===== config.mk =====
export PLATFORM = ihp-sg13g2
export DESIGN_NAME = counter_rr_scheduler
export DESIGN_NICKNAME = d
export VERILOG_FILES = /design/src/rtl/counter_rr_scheduler.sv
export SDC_FILE = /design/constraint.sdc
export NUM_CORES = 1
export LEC_CHECK = 0
export ABC_AREA = 1
export BUFFER_PORTS_ARGS = -buffer_cell sg13g2_buf_1
export CORE_ASPECT_RATIO = 1.5
export CORE_MARGIN = 20
export CORE_UTILIZATION = 40
export DETAILED_ROUTE_END_ITERATION = 6
export GPL_TIMING_DRIVEN = 0
export PLACE_DENSITY = 0.68
export SLEW_MARGIN = 5
export SYNTH_ARGS = -nofsm -noshare
export SYNTH_HDL_FRONTEND = slang
export SYNTH_SLANG_ARGS = --single-unit

===== constraint.sdc =====
create_clock -name clk -period 1.51 [get_ports clk]
set_input_delay 0.302 -clock clk [delete_from_list [all_inputs] [get_ports clk]]
set_output_delay 0.302 -clock clk [all_outputs]
set_load 0.05 [all_outputs]

===== src/rtl/counter_rr_scheduler.sv =====
// Round-robin front end that shares one Counter_TOP between NUM_REQ requesters.
// One job at a time: start pulse, wait for the counter's done, then a done pulse to the owner.
module counter_rr_scheduler #(
   parameter int NUM_REQ   = 4,
   parameter int CNT_WIDTH = 7
) (
   input  logic                           clk,
   input  logic                           rst_n,
   input  logic [NUM_REQ-1:0]             req_i,
   input  logic [NUM_REQ*CNT_WIDTH-1:0]   cnt_val_i,
   output logic [NUM_REQ-1:0]             grant_o,
   output logic [NUM_REQ-1:0]             done_o,
   output logic                           busy_o,
   output logic                           cnt_start_o,
   output logic [CNT_WIDTH-1:0]           cnt_val_o,
   input  logic                           cnt_done_i
);

   localparam int IDX_W = (NUM_REQ > 1) ? $clog2(NUM_REQ) : 1;
   localparam logic [IDX_W:0]   NUM_REQ_W = (IDX_W+1)'(NUM_REQ);
   localparam logic [IDX_W-1:0] LAST_IDX  = IDX_W'(NUM_REQ - 1);

   localparam logic [1:0] IDLE  = 2'd0;
   localparam logic [1:0] START = 2'd1;
   localparam logic [1:0] WAIT  = 2'd2;
   localparam logic [1:0] DONE  = 2'd3;

   logic [1:0]           state, state_n;
   logic [IDX_W-1:0]     idx, idx_n;
   logic [IDX_W-1:0]     rr_ptr, rr_ptr_n;
   logic [CNT_WIDTH-1:0] val, val_n;

   logic                 pick_found;
   logic [IDX_W-1:0]     pick_idx;
   logic [IDX_W:0]       cand;
   logic [CNT_WIDTH-1:0] pick_val;
   logic [NUM_REQ-1:0]   owner_oh_n;

   // Search rr_ptr, rr_ptr+1, ... wrapping at NUM_REQ; first set request wins.
   always_comb begin
      pick_found = 1'b0;
      pick_idx   = '0;
      cand       = '0;
      for (int unsigned i = 0; i < NUM_REQ; i++) begin
         cand = {1'b0, rr_ptr} + (IDX_W+1)'(i);
         if (cand >= NUM_REQ_W) cand = cand - NUM_REQ_W;
         if (!pick_found && req_i[cand[IDX_W-1:0]]) begin
            pick_found = 1'b1;
            pick_idx   = cand[IDX_W-1:0];
         end
      end
   end

   always_comb begin
      pick_val = '0;
      for (int unsigned i = 0; i < NUM_REQ; i++) begin
         if (pick_idx == IDX_W'(i)) pick_val = cnt_val_i[i*CNT_WIDTH +: CNT_WIDTH];
      end
   end

   always_comb begin
      state_n  = state;
      idx_n    = idx;
      val_n    = val;
      rr_ptr_n = rr_ptr;
      case (state)
         IDLE: begin
            if (pick_found) begin
               idx_n   = pick_idx;
               val_n   = pick_val;
               // A zero-length job never touches the counter.
               state_n = (pick_val != '0) ? START : DONE;
            end
         end
         START: state_n = WAIT;
         WAIT:  if (cnt_done_i) state_n = DONE;
         DONE: begin
            state_n  = IDLE;
            rr_ptr_n = (idx == LAST_IDX) ? '0 : idx + 1'b1;
         end
         default: state_n = IDLE;
      endcase
   end

   always_comb begin
      owner_oh_n = '0;
      for (int unsigned i = 0; i < NUM_REQ; i++) begin
         owner_oh_n[i] = (idx_n == IDX_W'(i));
      end
   end

   always_ff @(posedge clk or negedge rst_n) begin
      if (!rst_n) begin
         state  <= IDLE;
         idx    <= '0;
         val    <= '0;
         rr_ptr <= '0;
      end else begin
         state  <= state_n;
         idx    <= idx_n;
         val    <= val_n;
         rr_ptr <= rr_ptr_n;
      end
   end

   // Outputs are registered by decoding the next state, so they line up with state.
   always_ff @(posedge clk or negedge rst_n) begin
      if (!rst_n) begin
         grant_o     <= '0;
         done_o      <= '0;
         busy_o      <= 1'b0;
         cnt_start_o <= 1'b0;
         cnt_val_o   <= '0;
      end else begin
         grant_o     <= (state_n != IDLE) ? owner_oh_n : '0;
         done_o      <= (state_n == DONE) ? owner_oh_n : '0;
         busy_o      <= (state_n != IDLE);
         cnt_start_o <= (state_n == START);
         cnt_val_o   <= (state_n == START) ? val_n : '0;
      end
   end

endmodule

==> results of run 1 <==
[area by class of cell]
cell class	instances	share of cell area (%)
multi-input cells	145	39.6
flip-flops and latches	24	33.9
inverters	14	2.71
clock buffers	5	2.08
plain buffers	2	1.09
repair buffers	83	20.7
[how the worst max path moves through the flow]
stage               cells past startpoint         end  slack [ns]  startpoint
floorplan                              20   done_o[0]       0.004   rr_ptr[0]
global placement                       19   done_o[1]       -0.30    req_i[3]
detailed placement                     19   done_o[0]       -0.62   rr_ptr[0]
CTS                                    19  grant_o[1]       -0.21   rr_ptr[0]
global route                           20   done_o[0]       -0.36   rr_ptr[0]
finish                                 20   done_o[0]       -0.24   rr_ptr[0]
[metrics by stage]
stage / setup TNS, ns / cells / instance area (um^2)
2_1_floorplan: 0 / 186 / 2650
3_3_place_gp: -3.05 / 237 / 3020
3_5_place_dp: -9.11 / 246 / 3090
4_1_cts: -2.43 / 271 / 3390
5_1_grt: -4.20 / 273 / 3480
6_report: -2.49 / 273 / 3480
[sequential cells by signal (all words and copies together) (netlist names)]
signal	flops
cnt_val_o	7
done_o	4
grant_o	4
idx	2
rr_ptr	2
state	2
busy_o	1
cnt_start_o	1
val	1
[cells in the final DEF (no fill, tap or decap), drive strengths merged]
| cell | count |
|---|---|
| xor2 | 1 |
| dfrbpq | 24 |
| buf | 90 |
| nand3 | 19 |
| nand4 | 1 |
| nor2 | 34 |
| nor2b | 13 |
| nor3 | 2 |
| a21oi | 1 |
| nand3b | 1 |
| a22oi | 2 |
| and2 | 1 |
| nand2b | 1 |
| nand2 | 64 |
| xnor2 | 2 |
| inv | 14 |
| o21ai | 3 |
[cell families (layout without fill, tap and decap cells)]
family / count (synthesis) / after routing / share of synthesized area [%]
XOR/XNOR: 3 / 3 / 1.64
AND/OR/NAND/NOR: 136 / 136 / 45.0
buffers and inverters: 17 / 104 / 6.64
flip-flops: 24 / 24 / 44.4
AO/OA/AOI/OAI: 6 / 6 / 2.39
[worst max-delay path: cells and delay by family (launching register included)]
kind	cells	cell delay (ns)
simple gates	15	0.99
flops	1	0.21
buf+inv	4	0.30
xor+xnor	1	0.15
[repair_timing]
action	in CTS	in global routing
pin swaps	18	34
setup buffers	22	6
gates resized for setup	18	19
setup endpoints to repair	21	19
[layer usage]
layer | part of all wire (%) | up-vias | global-route usage (%)
Metal3 | 41 | 14 | 7.04
Metal1 | - | 775 | -
Metal5 | 0 | - | 0
Metal4 | 1.2 | 0 | 0.129
Metal2 | 58 | 587 | 13.6
==> results.ini, run 1 <==
[timing]
fmax_mhz=572
rsz0062_at_grt=yes
drv_fanout=0
fin_skew_ns=0.00211
slew_headroom_pct=90.7
setup_ws_ns=-0.238
finalMaxSlewViolations=0
final-hold-violation-count=0
finalSetupViolCount=13
fin_crit_sh_pct=116
max_slew.worst_pin.slew_ns=0.234
whs_ns=0.325
period_needed_ns=1.75

[synth]
synthesis.area_mm2=0.00265
synth_area_per_cell_um2=14.3
ys.flop_type=dfrbpq_1
yosys_warnings=1
yosys-top-cells-area=dfrbpq_1 44%, nand2_1 13%, nand2_2 7.4%, nand3_1 6.5%, nor2_1 6.0%
synth_top_area_share_pct=44.4
synth_fp_nets=221
yosys.area.top_type=dfrbpq_1
synthMostInstantiatedCell=nand2_1
synth-seq-cells=24
syn_inst=186
ys_types=24
synthTopCellsByCount=46 x nand2_1, 24 x dfrbpq_1, 22 x nor2_1
seq_area_frac_synth_pct=44.4

[status]
violations=negative setup slack
status=finished with violations

[final_layout]
synthToLayoutAreaGrowth_pct=31.4
drive_gt1_share_pct=29.7
antenna_cells=0
fill_cells=386
nets=310
finalCoreUtilization_pct=55.7
ff_latch_area_mm2=0.00118
multi_input_area_mm2=0.00138

[setup_path]
r2r_cells=20
crit_path_max_fanout=8
r2r_end=done_o[0]
slowest_stage=dfrbpq_2
rrSetupSlack_ns=-0.24
endpoint_kind=flop
crit_type=reg2reg
crit_chain=buf_16, xnor2_1, nand2_2, inv_2, nor2_2, nand2_2, nand3_1, nand2_2, buf_8, nor2_2, buf_8, nand2_2, nand2_2, nor2_2, nand2_2, nor2_2, nand2_2, nand2_2, nand2_2, nor2b_2
critPathLaunchType=flop
rr_startpoint=rr_ptr[0]
cp.required_ns=1.58
arrival_ns=1.81
timing.critical_path.mode_cell=nand2_2
slowest_delay_ns=0.21

[cts]
cts_tree=done
clockBufferDepth=2
cts.sinks=24
htree_levels=2
clk_latency_ns=0.19
clkSlewWorstSetupHoldPaths_ns=0.04
hold_buffers=0
cts_root_buffer=buf_4
cts-buffers-inserted=5

[grt]
track_usage_pct=5.01
grt_max_degree=9
gr-total-overflow=0
antenna_found_initial=0
grt_pass1_vias=1305
grt_pass1_wl_mm=8.09

[hold_path]
min_delay_worst_endpoint=rr_ptr[0]
min_from=idx[0]
hold_depth=1
hp-class=reg2reg

[detailed_routing]
wl_per_cell_um=19.8
metal4_wirelength_um=67
wl_metal2_mm=3.14
dr_wl_metal3_mm=2.20
via_count=1376
ant_nets=0
wirelength_mm=5.41
vias_per_cell=5.04
drt_first_pass_iters=4
drt_iter0_markers=87
drc=0

[place]
dp_slack_ns=-0.624
hpwl_mm=4.25
port_buffers=51
place_congestion=0.525

[floorplan]
fp.dieH_um=140
initial_core_util_pct=42.3
fp-row-count=25
pin_count=52
taps=0
die_w_um=106
die_area_mm2=0.0149
core_area_mm2=0.00626

[flow_run]
cap_violations=0

Power of run 1 is left out: the tool's default activity adds up to more than one toggle a clock period on the data nets, which glitch-free logic cannot reach.
==> run 2: changes to the inputs <==
--- a/config.mk
+++ b/config.mk
@@ -10,8 +10,8 @@
 export CORE_ASPECT_RATIO = 1.5
 export CORE_MARGIN = 20
-export CORE_UTILIZATION = 40
+export CORE_UTILIZATION = 24
 export DETAILED_ROUTE_END_ITERATION = 6
 export GPL_TIMING_DRIVEN = 0
-export PLACE_DENSITY = 0.68
+export PLACE_DENSITY = 0.45
 export SLEW_MARGIN = 5
 export SYNTH_ARGS = -nofsm -noshare
==> constraint.sdc (replaced) <==
create_clock -name clk -period 1.51 [get_ports clk]
set_input_delay 0.0755 -clock clk [delete_from_list [all_inputs] [get_ports clk]]
set_output_delay 0.0755 -clock clk [all_outputs]
set_load 0.05 [all_outputs]
==> run 2 against run 1 <==
Net effect:
- worst hold slack worse by 0.19 ns
- wire length increased by 6.5%
- critical path depth down 1
- count of clock-buffer cells in the layout rose by 3
- flip-flop and latch count did not move
- register-to-register slack improved by 0.03 ns
- the run still ends with negative setup slack unresolved
- setup slack gained 0.029 ns
- final area down 0.94%
- die area grew 43%
- maximum frequency rose by 1.7%
- clock skew up 0.0036 ns
==> results.ini, run 2 (same netlist as run 1, synthesis figures left out) <==
[timing]
final-hold-violation-count=0
fin_crit_sh_pct=114
slew_headroom_pct=90.7
max_slew.worst_pin.slew_ns=0.233
finalSetupViolCount=13
fmax_mhz=582
rsz0062_at_grt=yes
finalMaxSlewViolations=0
period_needed_ns=1.72
drv_fanout=0
setup_ws_ns=-0.209
fin_tns_setup_ns=-2.29
fin_skew_ns=0.00574

[place]
placed_cell_area_mm2=0.00308
port_buffers=51
dp.cells=245
place_congestion=0.522
hpwl_mm=4.74

[grt]
grt_use_metal3_pct=5.50
gr-total-overflow=0
busiest_layer=Metal2
track_usage_pct=3.95
metal2_usage_pct=11.0
grt_pass1_vias=1401
grt_pass1_wl_mm=9.19
grt_max_degree=9
antenna_found_initial=0
grt_util_metal4_pct=0

[floorplan]
taps=0
fp-row-count=33
initial_core_util_pct=24.9
core_area_mm2=0.0107
pin_count=52
fp.dieH_um=169
die_w_um=126
die_area_mm2=0.0212

[setup_path]
crit_path_max_fanout=8
cp.required_ns=1.58
crit_start=rr_ptr[0]
r2r_end=grant_o[3]
crit_chain=buf_16, buf_1, xor2_1, nand2_1, nand2_1, nand2_2, nand3_1, nand2_2, buf_8, nor2_2, nand2_1, nand2_1, nor2_2, nand2_2, nor2_2, nand2_2, nand2_2, nor2b_2, nor2b_1
crit_path_end=grant_o[3]
crit_buf_inv=3
rr_startpoint=rr_ptr[0]
r2r_cells=19
critPathLaunchType=flop
cp_num_cells=19
crit_type=reg2reg
rrSetupSlack_ns=-0.21
slowest_delay_ns=0.21
timing.critical_path.mode_cell=nand2_2
crit_family=simple AND/OR/NAND/NOR gates
slowest_stage=dfrbpq_2
endpoint_kind=flop
arrival_ns=1.79

[final_layout]
finalCoreUtilization_pct=32.4
layout_commonest_cell=buf_1
layout_common_cells=75 x buf_1, 40 x nand2_1, 24 x nand2_2
reg.largest.list=cnt_val_o x7, done_o x4, grant_o x4
stdcell_area_mm2=0.00345
antenna_cells=0
instances_no_fill=273
fill_cells=753
nets=307
largest_reg_flops=7
regMostFlops=cnt_val_o
drive_gt1_share_pct=24.9
synthToLayoutAreaGrowth_pct=30.2

[cts]
clockBufferDepth=2
cts_tree=done
clkSlewWorstSetupHoldPaths_ns=0.05
cts_root_buffer=buf_4
htree_levels=2
cts.sinks=24
cts-buffers-inserted=5
clk_latency_ns=0.19
hold_buffers=0

[detailed_routing]
via_count=1335
wl_per_cell_um=21.1
vias_per_cell=4.89
wirelength_mm=5.76
dr_wl_metal3_mm=2.28
drt_first_pass_iters=4
drc=0
metal4_wirelength_um=79
wl_metal2_mm=3.40
drt_iter0_markers=51
ant_nets=0

[status]
violations=negative setup slack
status=finished with violations

[hold_path]
hp-class=in2reg

[flow_run]
cap_violations=0

run 2: worst min-delay path by stage:
stage,startpoint,to,slack (ns),cells past startpoint
2_1_floorplan,rst_n,busy_o,0.17,0
3_3_place_gp,idx[0],rr_ptr[0],0.31,1
3_5_place_dp,idx[0],rr_ptr[0],0.30,1
4_1_cts,cnt_done_i,state[0],0.12,3
5_1_grt,cnt_done_i,state[0],0.13,3
6_report,cnt_done_i,state[0],0.13,3
run 2: final cells by class:
cell class	count	area, um^2	area share [%]
multi-input combinational	145	1340	38.9
buffer	2	38.1	1.10
clock buffer	8	94.3	2.73
sequential	24	1180	34.2
timing repair buffer	80	704	20.4
inverter	14	92.5	2.68
run 2: timing repair:
item                       in CTS  in global routing
hold endpoints to repair        0                  0
resized for setup              18                  8
setup buffers                  21                  0
setup endpoints to repair      21                 19
pin swaps                      16                 11
gates cloned                    0                  0
run 2: worst register-to-register path, stage by stage, from the launching register on:
cell	delay (ns)
dfrbpq_2	0.21
buf_16	0.09
buf_1	0.07
xor2_1	0.10
nand2_1	0.07
nand2_1	0.06
nand2_2	0.06
nand3_1	0.06
nand2_2	0.09
buf_8	0.10
nor2_2	0.15
nand2_1	0.09
nand2_1	0.05
nor2_2	0.05
nand2_2	0.04
nor2_2	0.03
nand2_2	0.03
nand2_2	0.08
nor2b_2	0.12
nor2b_1	0.06
run 2: routing by layer:
metal	part of all wire (%)	vias to the layer above
Metal1	-	771
Metal2	59	553
Metal3	40	11
Metal4	1.4	0
Metal5	0	-
run 2: metrics by stage:
| stage | hold WS [ns] | setup WS (ns) |
|---|---|---|
| 2_1_floorplan | 0.173 | 0.0196 |
| 5_1_grt | 0.134 | -0.390 |
| 6_report | 0.134 | -0.209 |
| 3_5_place_dp | 0.296 | -0.621 |
| 4_1_cts | 0.124 | -0.237 |
| 3_3_place_gp | 0.305 | -0.262 |
Power of run 2 is left out for the same reason.
